File: config.mk
export PLATFORM = ihp-sg13g2
export DESIGN_NAME = fifo_uart_drain
export DESIGN_NICKNAME = d
export VERILOG_FILES = /design/src/rtl/fifo_uart_drain_pkg.sv /design/src/rtl/fifo_uart_drain_uart_tx.sv /design/src/rtl/fifo_uart_drain.sv
export SDC_FILE = /design/constraint.sdc
export NUM_CORES = 1
export LEC_CHECK = 0
export BUFFER_PORTS_ARGS = -buffer_cell sg13g2_buf_2
export CORE_ASPECT_RATIO = 1.25
export CORE_UTILIZATION = 25
export DETAILED_ROUTE_END_ITERATION = 10
export PLACE_DENSITY = 0.48
export SLEW_MARGIN = 20
export SYNTH_ARGS = -nofsm -noshare
export SYNTH_HDL_FRONTEND = slang
export SYNTH_SLANG_ARGS = --single-unit
File: constraint.sdc
create_clock -name clk -period 3.65 [get_ports clk]
set_clock_uncertainty 0.15 [all_clocks]
set_input_delay 0.365 -clock clk [delete_from_list [all_inputs] [get_ports clk]]
set_output_delay 0.365 -clock clk [all_outputs]
set_load 0.01 [all_outputs]
File: src/rtl/fifo_uart_drain_pkg.sv
// Shared definitions for the FIFO-to-UART drain: FSM state encoding, UART frame
// constants and small helpers used by the top and the byte serialiser.
package fifo_uart_drain_pkg;

    typedef enum logic [3:0] {
        S_IDLE = 4'd0,
        S_REQ  = 4'd1,
        S_WAIT = 4'd2,
        S_SEND = 4'd3,
        S_DONE = 4'd4
    } state_e;

    localparam int FRAME_BITS     = 10;
    localparam int BYTES_PER_WORD = 4;

    function automatic int clks_per_bit(input int clk_freq, input int baud);
        return clk_freq / baud;
    endfunction

    // 8N1 frame, transmitted from bit 0: start(0), data LSB first, stop(1)
    function automatic logic [FRAME_BITS-1:0] uart_frame(input logic [7:0] data);
        return {1'b1, data, 1'b0};
    endfunction

endpackage

File: src/rtl/fifo_uart_drain_uart_tx.sv
// UART 8N1 byte serialiser. ready rises in the last cycle of the stop bit so a
// start in that cycle chains the next frame without an idle gap.
module uart_tx_byte
    import fifo_uart_drain_pkg::*;
#(
    parameter int CLKS_PER_BIT = 4
) (
    input  logic       clk,
    input  logic       rst,
    input  logic       start,
    input  logic [7:0] data,
    output logic       tx,
    output logic       ready
);

    localparam int              CW       = $clog2(CLKS_PER_BIT);
    localparam logic [CW-1:0]   CNT_LAST = CW'(CLKS_PER_BIT - 1);
    localparam logic [3:0]      BIT_LAST = 4'(FRAME_BITS - 1);

    logic [FRAME_BITS-1:0] frame_q, frame_d;
    logic [3:0]            bit_idx_q, bit_idx_d;
    logic [CW-1:0]         clk_cnt_q, clk_cnt_d;
    logic                  active_q, active_d;
    logic                  tx_q, tx_d;
    logic                  ready_q, ready_d;

    // next-state: load a frame on start, otherwise shift one bit per bit period
    always_comb begin
        frame_d   = frame_q;
        bit_idx_d = bit_idx_q;
        clk_cnt_d = clk_cnt_q;
        active_d  = active_q;
        tx_d      = tx_q;
        if (start && ready_q) begin
            frame_d   = uart_frame(data);
            bit_idx_d = 4'd0;
            clk_cnt_d = {CW{1'b0}};
            active_d  = 1'b1;
            tx_d      = 1'b0;
        end else if (active_q) begin
            if (clk_cnt_q == CNT_LAST) begin
                clk_cnt_d = {CW{1'b0}};
                if (bit_idx_q == BIT_LAST) begin
                    active_d = 1'b0;
                    tx_d     = 1'b1;
                end else begin
                    bit_idx_d = bit_idx_q + 4'd1;
                    frame_d   = {1'b1, frame_q[FRAME_BITS-1:1]};
                    tx_d      = frame_q[1];
                end
            end else begin
                clk_cnt_d = clk_cnt_q + CW'(1);
            end
        end else begin
            tx_d = 1'b1;
        end
        ready_d = !active_d || ((bit_idx_d == BIT_LAST) && (clk_cnt_d == CNT_LAST));
    end

    // state registers, line idles high
    always_ff @(posedge clk) begin
        if (rst) begin
            frame_q   <= {FRAME_BITS{1'b1}};
            bit_idx_q <= 4'd0;
            clk_cnt_q <= {CW{1'b0}};
            active_q  <= 1'b0;
            tx_q      <= 1'b1;
            ready_q   <= 1'b1;
        end else begin
            frame_q   <= frame_d;
            bit_idx_q <= bit_idx_d;
            clk_cnt_q <= clk_cnt_d;
            active_q  <= active_d;
            tx_q      <= tx_d;
            ready_q   <= ready_d;
        end
    end

    assign tx    = tx_q;
    assign ready = ready_q;

endmodule

File: src/rtl/fifo_uart_drain.sv
// Drains 32-bit words from fifo_SRAM with a one-cycle read pulse and sends each
// as four back-to-back UART bytes, LSB byte first.
module fifo_uart_drain
    import fifo_uart_drain_pkg::*;
#(
    parameter int CLK_FREQ = 50_000_000,
    parameter int BAUD     = 115200,
    parameter int TIMEOUT  = 1024
) (
    input  logic        clk,
    input  logic        rst,
    input  logic        enable,
    input  logic        empty,
    input  logic        busy,
    output logic        user_re,
    input  logic [31:0] data_in,
    input  logic        data_r_rdy,
    output logic        tx,
    output logic        tx_active,
    output logic [15:0] word_count,
    output logic        err
);

    localparam int             CLKS_PER_BIT = clks_per_bit(CLK_FREQ, BAUD);
    localparam int             TMO_W        = $clog2(TIMEOUT + 1);
    localparam logic [TMO_W-1:0] TMO_LAST   = TMO_W'(TIMEOUT - 2);

    state_e             state_q, state_d;
    logic [31:0]        word_q, word_d;
    logic [2:0]         byte_idx_q, byte_idx_d;
    logic [TMO_W-1:0]   tmo_cnt_q, tmo_cnt_d;
    logic               user_re_q, user_re_d;
    logic               tx_active_q, tx_active_d;
    logic [15:0]        word_count_q, word_count_d;
    logic               err_q, err_d;
    logic               start_s;
    logic [7:0]         byte_s;
    logic               tx_ready_s;

    // FSM next-state; byte 0 is launched straight from S_WAIT so tx falls the next cycle
    always_comb begin
        state_d      = state_q;
        word_d       = word_q;
        byte_idx_d   = byte_idx_q;
        tmo_cnt_d    = tmo_cnt_q;
        user_re_d    = 1'b0;
        tx_active_d  = tx_active_q;
        word_count_d = word_count_q;
        err_d        = err_q;
        start_s      = 1'b0;
        byte_s       = 8'd0;
        case (state_q)
            S_IDLE: begin
                if (enable && !empty && !busy) begin
                    state_d   = S_REQ;
                    user_re_d = 1'b1;
                end else begin
                    state_d = S_IDLE;
                end
            end
            S_REQ: begin
                tmo_cnt_d = {TMO_W{1'b0}};
                state_d   = S_WAIT;
            end
            S_WAIT: begin
                if (data_r_rdy) begin
                    word_d      = data_in;
                    byte_idx_d  = 3'd1;
                    start_s     = 1'b1;
                    byte_s      = data_in[7:0];
                    tx_active_d = 1'b1;
                    state_d     = S_SEND;
                end else if (tmo_cnt_q == TMO_LAST) begin
                    err_d   = 1'b1;
                    state_d = S_IDLE;
                end else begin
                    tmo_cnt_d = tmo_cnt_q + TMO_W'(1);
                end
            end
            S_SEND: begin
                if (tx_ready_s) begin
                    if (byte_idx_q == 3'(BYTES_PER_WORD)) begin
                        tx_active_d = 1'b0;
                        state_d     = S_DONE;
                    end else begin
                        start_s    = 1'b1;
                        byte_s     = 8'(word_q >> {byte_idx_q[1:0], 3'b000});
                        byte_idx_d = byte_idx_q + 3'd1;
                    end
                end else begin
                    state_d = S_SEND;
                end
            end
            S_DONE: begin
                word_count_d = word_count_q + 16'd1;
                state_d      = S_IDLE;
            end
            default: begin
                state_d = S_IDLE;
            end
        endcase
    end

    // FSM and datapath registers
    always_ff @(posedge clk) begin
        if (rst) begin
            state_q      <= S_IDLE;
            word_q       <= 32'd0;
            byte_idx_q   <= 3'd0;
            tmo_cnt_q    <= {TMO_W{1'b0}};
            user_re_q    <= 1'b0;
            tx_active_q  <= 1'b0;
            word_count_q <= 16'd0;
            err_q        <= 1'b0;
        end else begin
            state_q      <= state_d;
            word_q       <= word_d;
            byte_idx_q   <= byte_idx_d;
            tmo_cnt_q    <= tmo_cnt_d;
            user_re_q    <= user_re_d;
            tx_active_q  <= tx_active_d;
            word_count_q <= word_count_d;
            err_q        <= err_d;
        end
    end

    uart_tx_byte #(
        .CLKS_PER_BIT (CLKS_PER_BIT)
    ) u_tx (
        .clk   (clk),
        .rst   (rst),
        .start (start_s),
        .data  (byte_s),
        .tx    (tx),
        .ready (tx_ready_s)
    );

    assign user_re    = user_re_q;
    assign tx_active  = tx_active_q;
    assign word_count = word_count_q;
    assign err        = err_q;

endmodule

# Word level (Yosys, flattened, before mapping)
# Cells that the tools add are included.
# Widths: inputs -> output; s select.
# totals
elab_cells,108
output_inout_bits,20
register_bits,94
# op_classes
shifts,1
n_eq_ne,20
n_addsub,5
n_bitwise,2
muxes,45
reduce_logical,21
# op_table
op,count
$mux 9,7
$mux 4,8
$shr 32x5->8,1
$mux 8,3
$mux 11,2
$pmux 11 s2,1
$eq 9x9->1 const B,2
$add 16x1->16 const B,1
$mux 1,16
$pmux 4 s4,1
$pmux 8 s2,1
$add 11x1->11 const B,1
$eq 11x10->1 const B,1
$ne 2x2->1 const B,5
$add 9x1->9 const B,1
$mux 3,3
$ne 3x3->1 const B,3
$reduce_and 3->1,3
$eq 4x2->1 const B,2
$eq 4x4->1 const B,2
$reduce_and 4->1,2
$reduce_bool 2->1,4
$pmux 3 s2,1
$add 4x1->4 const B,1
other kinds (13),22

# Depth between registers and ports, before layout
# Gate-level depths: netlist (run 1).
# logic_depth
word_depth,9
mapped_depth,8
ltp_nobuf,5

# Cells and area by module
# Synthesis (run 1) repeated with hierarchy kept, for this count alone.
# hier_totals
cells_unflattened,543
area_unflattened_um2,8859.3
# modules_own_cells
module,cells_per_inst,seq_area_each_um2,n_inst,area_each_um2
fifo_uart_drain,390,3331.2,1,6420.8
uart_tx_byte,153,1175.7,1,2438.5

# Worst setup path before layout (run 1)
# OpenSTA, ideal clock, no wires.
# synth_path
path_kind,flip-flop to flip-flop
from,"register word_count_q[3], in the netlist word_count[3]"
to,"register word_count_q[15], in the netlist word_count[15]"
setup_time_ps,118
arrival_ps,1144
slack_ps,2238
path_stages_with_launch,6
cell_sequence,dfrbpq_1 > and4_1 > nand4_1 > nor4_2 > nand4_1 > mux2_1
# synth_via
elab_chain_cells,1
# synth_rtl
item,line_no,rtl
start: declaration,fifo_uart_drain.sv:34,"logic [15:0] word_count_q, word_count_d;"
start signal: assignment,fifo_uart_drain.sv:122,word_count_q <= word_count_d;
$add 16x1->16,fifo_uart_drain.sv:95,word_count_d = word_count_q + 16'd1;
# Every way passes these cells.
# A chain may end at the register's enable or synchronous reset.

# Worst setup path after layout (run 1)
# layout_path
from,register u_tx.clk_cnt_q[6]
to,register u_tx.frame_q[4]
# layout_via
elab_chain_cells,3
# layout_rtl
item,line_no,rtl
start: declaration,fifo_uart_drain_uart_tx.sv:22,"logic [CW-1:0] clk_cnt_q, clk_cnt_d;"
start signal: assignment,fifo_uart_drain_uart_tx.sv:65,clk_cnt_q <= {CW{1'b0}};
start signal: assignment,fifo_uart_drain_uart_tx.sv:72,clk_cnt_q <= clk_cnt_d;
$eq 9x9->1,fifo_uart_drain_uart_tx.sv:41,if (clk_cnt_q == CNT_LAST) begin
$reduce_bool 2->1 (no source line),-,
$reduce_and 3->1 (no source line),-,
end signal: assignment,fifo_uart_drain_uart_tx.sv:63,frame_q <= {FRAME_BITS{1'b1}};
end signal: assignment,fifo_uart_drain_uart_tx.sv:70,frame_q <= frame_d;
end: declaration,fifo_uart_drain_uart_tx.sv:20,"logic [FRAME_BITS-1:0] frame_q, frame_d;"
# Every way passes these cells.

==> key figures, run 1 <==
Worst setup path
  – Crit start category: flip-flop
  – Worst Setup Path Type: reg2reg
  – Crit path max fanout: 7
  – Worst endpoint required time: about 3.7 ns
  – Worst EP arrival: 1.72 ns
  – Critical Path Sink Type: flip-flop

Floorplan
  – Initial Utilization: 0.256
  – Rows: 54
  – Die W: 202 um
  – # Taps: 0
  – DIE AREA: 49100 um^2
  – Die Y: approximately 240 um
  – Core Area: 33900 um^2
  – # IOs: slightly below 60

Drt
  – First DRT Iteration DRCs: roughly 150
  – Post-Route WL: around 17000 um
  – Vias per inst: between 5 and 6
  – Drt wl/cell: 24.9 um
  – DRC: 0
  – First-pass DRT Iterations: 4
  – Metal3 WL: 7090 um
  – Wl on Metal2: approximately 9400 um
  – Metal4 wire len: 339 um
  – Total number of vias: ~3.9k
  – Top Metal Used: Metal5
  – Antenna Nets Post-Route: 0

Clock tree
  – H-tree Lvls: 4
  – CTS Hold Bufs: 0
  – TritonCTS clock tree: done
  – Clk sinks: 92
  – CTS Buf Count: 17
  – Worst-path clk slew: roughly 0.030 ns
  – CTS resizes: 0
  – Longest Clk Path Bufs: 2
  – Worst-skew pair later-pin latency: about 0.30 ns
  – Setup bufs post-CTS: 0
  – Root buf cell: buf_8

Synth
  – Count leader, synth: dfrbpq_1
  – Register area share after synthesis: 0.519
  – Syn Area/Cell: ~17 um^2
  – Cell Area, Synth: between 8000 and 9000 um^2
  – Synth top area share: 0.519
  – Synth warn: 1
  – Synthesized netlist cell count: between 500 and 600
  – Synth Flop Type: dfrbpq_1
  – Yosys cell types: 33
  – Largest area contributor in the netlist: dfrbpq_1
  – FF+latch count, synth: between 90 and 100
  – Commonest cells post-synth: dfrbpq_1 (92), nand2_1 (83), a21oi_1 (59)
  – Top post-synthesis cells by area: dfrbpq_1 (52%), nand2_1 (6.9%), a21oi_1 (6.2%), mux4_1 (3.5%), buf_1 (2.9%)

STA
  – Slew @ Worst Pin: ~0.58 ns
  – Slew Viols, Final: 0
  – Fmax: between 500 and 600 MHz
  – Setup violators final: 0
  – Max-fanout violation count: 1
  – RSZ-0062 raised after global routing: no
  – Tcrit/Tclk final: 0.467
  – Setup WS post-layout: 1.95 ns
  – Min Tclk post-route: 1.70 ns
  – Hold Slack: 0.0828 ns
  – Rel. slew slack: 0.767
  – Setup_tns: 0 ns
  – Endpoints failing hold: 0

Run
  – Max Cap Violations: 0

Placed design
  – GP Congestion: between 0.4 and 0.5
  – Pre-CTS WS: between 1.5 and 2 ns
  – Hpwl dp: between 10000 and 15000 um
  – Buffers added on ports: 57

Status
  – Status: finished with violations
  – Failing checks: fanout limit

Global routing
  – Initial antenna violation count: 0
  – First-pass GRT wire length: ~27000 um
  – Largest net degree at the start of global routing: 17
  – GRT overflow: 0
  – Number of global-route vias before repair: about 4.1k
  – GRT Total Usage: 0.0484

Cells and area
  – Final-stage net count: roughly 710
  – Diode count: 0
  – Filler Cell Count: approximately 2.3k
  – Layout area overhead: 21.9%
  – Share of cells above drive strength 1: 0.123

Power
  – Power Density: 230 nW/um^2
  – Pleak: between 1000 and 1500 nW
  – Peak supply drop: 3.38 mV

Worst hold path
  – Hold Crit Class: in2reg
==> per-stage QoR <==
step | area [um^2] | total power [mW] | cells | util
final | 10600 | 2.43 | 677 | 0.312
after CTS | 10600 | 2.46 | 677 | 0.312
after detailed placement | 9810 | 1.47 | 656 | 0.289
after floorplan | 9340 | 1.44 | 605 | -
after global placement | 9810 | 1.47 | 656 | 0.289
after global routing | 10600 | 2.51 | 677 | 0.312
==> logic make-up (layout without fill, tap and decap cells) <==
family,after synthesis,in the layout,share of synthesized area
DFF,92,92,0.519
and+or+nand+nor,236,236,0.245
muxes,15,15,0.0498
buffers and inverters,55,127,0.0435
xor gates and xnor gates,25,25,0.0418
AOI/OAI and AO/OA,90,90,0.100
other,1,92,0.000836
==> registers in the layout, indices dropped and copies added, names as in the netlist <==
name            flops
err                 1
u_tx.bit_idx_q      4
u_tx.ready          1
state_q             3
tx_active           1
u_tx.frame_q        8
byte_idx_q          3
u_tx.tx             1
word_count         16
word_q             32
u_tx.clk_cnt_q      9
tmo_cnt_q          11
u_tx.active_q       1
user_re             1
==> report_power, final <==
group	internal, mW	total (mW)	switching [mW]
clock	0.659	0.973	0.313
combinational	0.0295	0.0804	0.0508
sequential	1.37	1.38	0.00640
total	2.06	2.43	0.370
==> area by class of cell <==
| type | instances | area, um^2 | area share |
|---|---|---|---|
| inverters | 16 | 87.1 | 0.00823 |
| flip-flops and latches | 92 | 4510 | 0.426 |
| clock inverters | 4 | 21.8 | 0.00206 |
| repair buffers | 90 | 757 | 0.0715 |
| clock buffers | 17 | 749 | 0.0709 |
| multi-input cells | 366 | 3790 | 0.358 |
| tie cells | 92 | 668 | 0.0631 |
==> critical path: stages, from the launching register on <==
cell	delay (ns)
dfrbpq_1	0.20
or2_1	0.14
nor4_1	0.50
buf_1	0.26
nand4_1	0.15
a21oi_1	0.11
a22oi_1	0.06
==> cell usage in the layout (no fill, tap or decap), types with 8 or more instances in the layout <==
cell type and count:
a21oi_1 59, a22oi_1 15, and2_1 8, buf_1 33, buf_16 16, buf_2 57
dfrbpq_1 92, inv_1 20, mux4_1 8, nand2_1 83, nand3_1 11, nand4_1 22
nor2_1 35, nor2b_1 11, nor3_1 19, o21ai_1 10, tiehi 92, xnor2_1 14
xor2_1 11
==> metal layers <==
layer / up-vias / track usage
Metal1: 2089 / -
Metal2: 1749 / 0.127
Metal3: 52 / 0.0731
Metal4: 3 / 0
Metal5: - / 0
==> worst paths after layout <==
kind                startpoint         endpoint  slack (ns)  depth (start not counted)
max reg2reg  u_tx.clk_cnt_q[6]  u_tx.frame_q[4]        1.95                          6
min reg2reg         word_q[16]       word_q[16]        0.15                          2
max          u_tx.clk_cnt_q[6]  u_tx.frame_q[4]        1.95                          6
min                        rst     tmo_cnt_q[3]        0.08                          2
Power figures use the tool's default switching activity.
==> inputs of run 2 (changes only) <==
--- a/config.mk
+++ b/config.mk
@@ -9,7 +9,7 @@
 export CORE_ASPECT_RATIO = 1.25
 export CORE_UTILIZATION = 25
 export DETAILED_ROUTE_END_ITERATION = 10
-export PLACE_DENSITY = 0.48
+export PLACE_DENSITY = 0.49
 export SLEW_MARGIN = 20
 export SYNTH_ARGS = -nofsm -noshare
 export SYNTH_HDL_FRONTEND = slang
==> constraint.sdc (replaced) <==
create_clock -name clk -period 1.35 [get_ports clk]
set_clock_uncertainty 0.15 [all_clocks]
set_input_delay 0.135 -clock clk [delete_from_list [all_inputs] [get_ports clk]]
set_output_delay 0.135 -clock clk [all_outputs]
set_load 0.01 [all_outputs]
==> run 2 against run 1 <==
The run still ends with fanout limit unresolved. Sequential cell count did not move. Critical path type unchanged. Sequential share of layout area fell by 4.6 points. Routed wire length up 1.8%. Setup slack worse by 1.9 ns. Via count grew 5.4%. Clock-buffer cell count rose by 11. Hold slack lost 0.016 ns. Die area did not move. Highest routed layer is now Metal4. Clock power grew to 2.8 times the previous value.
==> key figures, run 2 (same netlist as run 1, synthesis figures left out) <==
Status
  – Status: finished with violations
  – Failing checks: fanout limit

Drt
  – Total number of vias: 4104 (+5.4%)
  – First-pass DRT Iterations: 4 (unchanged)
  – Post-Route WL: 17100 um (+1.8%)
  – DRC: 0 (unchanged)
  – First DRT Iteration DRCs: 160 (+8.8%)
  – Vias per inst: 5.25 (-8.6%)
  – Drt wl/cell: 22.0 um (-12%)
  – Antenna Nets Post-Route: 0 (unchanged)

Clock tree
  – H-tree Lvls: 4 (unchanged)
  – CTS Buf Count: 17 (unchanged)
  – Worst-skew pair later-pin latency: 0.30 ns (about the same)
  – Clk sinks: 92 (unchanged)
  – TritonCTS clock tree: done
  – Root buf cell: buf_8
  – Worst-path clk slew: 0.03 ns (about the same)
  – Longest Clk Path Bufs: 2 (unchanged)

Floorplan
  – Rows: 54 (unchanged)
  – # IOs: 58 (unchanged)
  – DIE AREA: 49100 um^2 (unchanged)
  – Initial Utilization: 0.256 (unchanged)
  – Core Area: 33900 um^2 (unchanged)
  – # Taps: 0 (unchanged)
  – Die Y: 243 um (unchanged)
  – Die W: 202 um (unchanged)

STA
  – Setup violators final: 0 (unchanged)
  – Slew Viols, Final: 0 (unchanged)
  – Rel. slew slack: 0.905 (+0.137)
  – Slew @ Worst Pin: 0.239 ns (-0.345 ns)
  – Endpoints failing hold: 0 (unchanged)
  – Tcrit/Tclk final: 0.968 (+0.501)
  – Hold Slack: 0.0668 ns (-0.0160 ns)
  – Max-fanout violation count: 1 (unchanged)
  – Fmax: 765 MHz (+30%)
  – Min Tclk post-route: 1.31 ns (-0.397 ns)
  – RSZ-0062 raised after global routing: yes

Cells and area
  – Diode count: 0 (unchanged)
  – Most frequent cells in the layout: tiehi (92), dfrbpq_1 (86), nand2_1 (82), buf_1 (74), buf_2 (73)
  – Layout area overhead: 36.8%
  – Share of cells above drive strength 1: 0.159 (+0.0362)
  – Max FFs per register: 32 (unchanged)
  – Fin area: 11900 um^2 (+12%)
  – Final-stage net count: 806 (+13%)
  – Most common cell after layout, fill and taps aside: tiehi
  – Final std cells w/o fill: 781 (+15%)
  – Reg with most FFs: word_q

Worst setup path
  – Crit path max fanout: 7 (unchanged)
  – Worst stage delay on the critical path: 0.18 ns (-0.32 ns)
  – Critical Path Sink Type: flip-flop
  – Critical Path, Cell by Cell: or2_1 -> nor4_1 -> buf_2 -> buf_8 -> nand4_1 -> a21oi_1 -> a22oi_1
  – Worst Setup Path Type: reg2reg
  – Crit start category: flip-flop
  – Worst EP arrival: 1.34 ns (-0.38 ns)
  – CP max-delay cell: dfrbpq_1
  – Worst endpoint required time: 1.38 ns (-2.29 ns)

Power
  – Pleak: 1430 nW (-4.3%)
  – Power Density: 571 nW/um^2 (+150%)
  – Peak supply drop: 7.22 mV (+110%)

Placed design
  – Dpl cell area: 10200 um^2 (+4.4%)
  – Buffers added on ports: 57 (unchanged)
  – Placed insts: 698 (+6.4%)
  – GP Congestion: 0.485 (-1.7%)
  – Hpwl dp: 13200 um (+0.56%)

Run
  – Max Cap Violations: 0 (unchanged)

Global routing
  – Number of global-route vias before repair: 4396 (+6.1%)
  – GRT Total Usage: 0.0481 (-0.000318)
  – GRT overflow: 0 (unchanged)
  – First-pass GRT wire length: 27300 um (+0.98%)
  – Initial antenna violation count: 0 (unchanged)
  – Largest net degree at the start of global routing: 17 (unchanged)

Worst hold path
  – Hold Crit Class: in2reg
-- run 2: changes by cell type in the layout (fill, tap and decap cells not counted), moves of 5 or more --
cell,delta
dfrbpq_1,-6
buf_4,+5
dlygate4sd3_1,+35
buf_1,+41
buf_2,+16
buf_8,+7
dfrbpq_2,+6
-- run 2: critical path, delay by kind of cell (launching register included) --
kind / cells / cell delay [ns]
compound gates: 2 / 0.17
buf+inv: 2 / 0.27
flops: 1 / 0.18
simple gates: 3 / 0.43
-- run 2: report_power, final --
part           total, mW  internal [mW]  switching, mW
logic              0.303          0.154          0.150
clock network       2.75           1.87          0.875
registers           3.72           3.70         0.0167
-- run 2: timing repair --
item / CTS / global route
hold buffers: 35 / 0
resized for setup: 6 / 14
pin swaps: 5 / 18
setup buffers: 4 / 12
setup endpoints to repair: 8 / 32
endpoints found under the hold margin: 45 / 0
-- run 2: per-stage QoR --
step                setup WS [ns]  utilization  power (mW)  TNS [ns]
finish                     0.0430        0.350        6.77         0
global route              -0.0250        0.350        6.98   -0.0470
CTS                       -0.0473        0.345        6.84   -0.0710
detailed placement        -0.0638        0.302        3.98   -0.0949
global placement          -0.0383        0.302        3.98   -0.0536
floorplan                 0.00359            -        3.88         0
-- run 2: final cells by class --
type,instances,area (um^2)
multi-input cells,366,3820
inverters,16,87.1
clock inverters,4,21.8
fillers,2251,22000
flip-flops and latches,92,4520
clock buffers,28,829
repair buffers,183,1930
tie cells,92,668
-- run 2: final timing paths --
kind                           from         endpoint  slack (ns)  cells after the start
setup / recovery  u_tx.clk_cnt_q[6]  u_tx.frame_q[3]        0.04                      7
hold reg to reg                 err              err        0.14                      2
setup reg to reg  u_tx.clk_cnt_q[6]  u_tx.frame_q[3]        0.04                      7
hold / removal           data_r_rdy     tmo_cnt_q[1]        0.07                      5
-- run 2: layer usage --
metal   global-route usage  wire (um)  vias up
Metal1                   -          -     2297
Metal2               0.126       9920     1773
Metal3              0.0727       7080       34
Metal4                   0        142        0
Metal5                   0          0        -
==> inputs of run 3 (changes only) <==
--- a/config.mk
+++ b/config.mk
@@ -9,7 +9,7 @@
 export CORE_ASPECT_RATIO = 1.25
 export CORE_UTILIZATION = 25
 export DETAILED_ROUTE_END_ITERATION = 10
-export PLACE_DENSITY = 0.49
+export PLACE_DENSITY = 0.48
 export SLEW_MARGIN = 20
 export SYNTH_ARGS = -nofsm -noshare
 export SYNTH_HDL_FRONTEND = slang
==> constraint.sdc (replaced) <==
create_clock -name clk -period 1.6 [get_ports clk]
set_clock_uncertainty 0.15 [all_clocks]
set_input_delay 0.16 -clock clk [delete_from_list [all_inputs] [get_ports clk]]
set_output_delay 0.16 -clock clk [all_outputs]
set_load 0.01 [all_outputs]
==> run 3 against run 2 <==
The run still ends with fanout limit unresolved. Register-to-register slack better by 0.09 ns. Clock-buffer cell count down 11. Power down 17%. Sequential cell count unchanged. Sequential share of layout area up 1.6 points. Via count down 1.4%. Setup slack better by 0.089 ns. Cell count down 6.3%. Fmax down 11%.
==> key figures, run 3 (same netlist as run 1, synthesis figures left out) <==
Floorplan
  – Die Y: 243 um (unchanged)
  – # IOs: 58 (unchanged)
  – # Taps: 0 (unchanged)
  – DIE AREA: 49100 um^2 (unchanged)
  – Die W: 202 um (unchanged)
  – Initial Utilization: 0.256 (unchanged)
  – Core Area: 33900 um^2 (unchanged)
  – Rows: 54 (unchanged)

Power
  – Gate power share: 0.044 (about the same)
  – Total power: 5.60 mW (-17%)
  – Clk pwr share: 0.395 (-0.011)
  – Peak supply drop: 22.5 mV (+210%)
  – Pleak: 1460 nW (+2.1%)
  – Power Density: 492 nW/um^2 (-14%)
  – Psw: 0.846 mW (-19%)
  – Int Power: 4.75 mW (-17%)
  – Sequential power share: 0.561 (+0.012)
  – Sw frac: 0.151 (-0.00255)

Status
  – Status: finished with violations
  – Failing checks: fanout limit

Clock tree
  – Clk sinks: 92 (unchanged)
  – Worst-path clk slew: 0.03 ns (about the same)
  – TritonCTS clock tree: done
  – Worst-skew pair later-pin latency: 0.30 ns (about the same)
  – CTS Buf Count: 17 (unchanged)
  – Root buf cell: buf_8
  – H-tree Lvls: 4 (unchanged)
  – Longest Clk Path Bufs: 2 (unchanged)

STA
  – Fmax: 681 MHz (-11%)
  – Max-fanout violation count: 1 (unchanged)
  – Endpoints failing hold: 0 (unchanged)
  – Rel. slew slack: 0.892 (-0.0126)
  – Setup violators final: 0 (unchanged)
  – Setup_tns: 0 ns (unchanged)
  – Min Tclk post-route: 1.47 ns (+0.161 ns)
  – Slew Viols, Final: 0 (unchanged)
  – Tcrit/Tclk final: 0.917 (-0.0508)
  – Slew @ Worst Pin: 0.270 ns (+0.0316 ns)
  – Setup WS post-layout: 0.132 ns (+0.0892 ns)
  – RSZ-0062 raised after global routing: no

Run
  – Max Cap Violations: 0 (unchanged)

Global routing
  – First-pass GRT wire length: 27000 um (-1.1%)
  – GRT Total Usage: 0.0477 (-0.000377)
  – GRT overflow: 0 (unchanged)
  – Largest net degree at the start of global routing: 17 (unchanged)
  – Number of global-route vias before repair: 4257 (-3.2%)
  – Initial antenna violation count: 0 (unchanged)

Cells and area
  – Diode count: 0 (unchanged)
  – Final-stage net count: 768 (-4.7%)
  – Share of cells above drive strength 1: 0.130 (-0.0290)
  – Max FFs per register: 32 (unchanged)
  – Final std cells w/o fill: 732 (-6.3%)
  – Reg with most FFs: word_q
  – Most frequent cells in the layout: dfrbpq_1 (92), tiehi (92), nand2_1 (83), buf_2 (63), a21oi_1 (58)
  – Layout area overhead: 31.2%

Placed design
  – Pre-CTS WS: 0.112 ns (+0.176 ns)
  – Hpwl dp: 13000 um (-1.3%)
  – Buffers added on ports: 57 (unchanged)
  – GP Congestion: 0.491 (+1.3%)
  – Placed insts: 672 (-3.7%)

Worst setup path
  – Worst path depth: 7 (unchanged)
  – Reg2Reg Depth: 7 (unchanged)
  – Crit path max fanout: 7 (unchanged)
  – CP max-delay cell: nor4_1
  – Worst endpoint required time: 1.61 ns (+0.23 ns)
  – Critical Path, Cell by Cell: or2_1 -> nor4_1 -> buf_2 -> buf_1 -> nand4_1 -> a21oi_1 -> a22oi_1
  – Critical Path Sink Type: flip-flop
  – Worst stage delay on the critical path: 0.20 ns (+0.02 ns)
  – Worst Setup Path Type: reg2reg
  – CP top delay family: simple AND/OR/NAND/NOR gates
  – Worst EP arrival: 1.48 ns (+0.14 ns)
  – Number of buffers and inverters on the critical path: 2 (unchanged)
  – Crit start category: flip-flop

Drt
  – Drt wl/cell: 23.2 um (+5.8%)
  – DRC: 0 (unchanged)
  – First-pass DRT Iterations: 4 (unchanged)
  – Antenna Nets Post-Route: 0 (unchanged)
  – First DRT Iteration DRCs: 179 (+12%)
  – Total number of vias: 4047 (-1.4%)
  – Post-Route WL: 17000 um (-0.88%)
  – Vias per inst: 5.53 (+5.2%)

Worst hold path
  – Worst hold path cell count: 2 (-3)
  – Hold Crit Class: reg2reg
## run 3: layout make-up
type / count / area [um^2]
flip-flops and latches: 92 / 4510
inverters: 16 / 87.1
repair buffers: 145 / 1560
tie cells: 92 / 668
multi-input cells: 366 / 3790
clock buffers: 17 / 749
fillers: 2236 / 22500
clock inverters: 4 / 21.8
## run 3: worst paths after layout
path / slack, ns / end / start
setup / recovery: 0.13 / u_tx.frame_q[7] / u_tx.clk_cnt_q[6]
hold / removal: 0.15 / err / err
setup reg to reg: 0.13 / u_tx.frame_q[7] / u_tx.clk_cnt_q[6]
hold reg to reg: 0.15 / err / err
## run 3: per-layer routing
layer	wire length [um]	global-route usage	part of all wire
Metal4	369	0.00175	0.022
Metal2	9460	0.124	0.56
Metal5	0	0	0
Metal3	7170	0.0716	0.42
## run 3: what timing repair did
| item | in CTS | in global routing |
|---|---|---|
| setup buffers | 0 | 3 |
| setup endpoints to repair | 0 | 5 |
| hold buffers | 36 | 0 |
| gates resized for setup | 0 | 1 |
| hold endpoints to repair | 45 | 0 |
## run 3: metrics by stage
| step | instance area [um^2] | hold WS, ns | utilization |
|---|---|---|---|
| after floorplan | 9340 | 0.114 | - |
| after global placement | 10000 | 0.137 | 0.295 |
| after detailed placement | 10000 | 0.143 | 0.295 |
| after CTS | 11400 | 0.155 | 0.335 |
| after global routing | 11400 | 0.169 | 0.336 |
| final | 11400 | 0.149 | 0.336 |
## run 3: power groups by stage
stage	registers (mW)	logic (mW)	clock network, mW
6_report	3.14	0.246	2.21
3_5_place_dp	3.17	0.191	0
3_3_place_gp	3.17	0.189	0
5_1_grt	3.14	0.274	2.37
2_1_floorplan	3.16	0.116	0
4_1_cts	3.14	0.246	2.29
## run 3: worst reg2reg max path: stages (launching register included)
cell	delay, ns
dfrbpq_1	0.19
or2_1	0.14
nor4_1	0.20
buf_2	0.16
buf_1	0.16
nand4_1	0.16
a21oi_1	0.11
a22oi_1	0.07
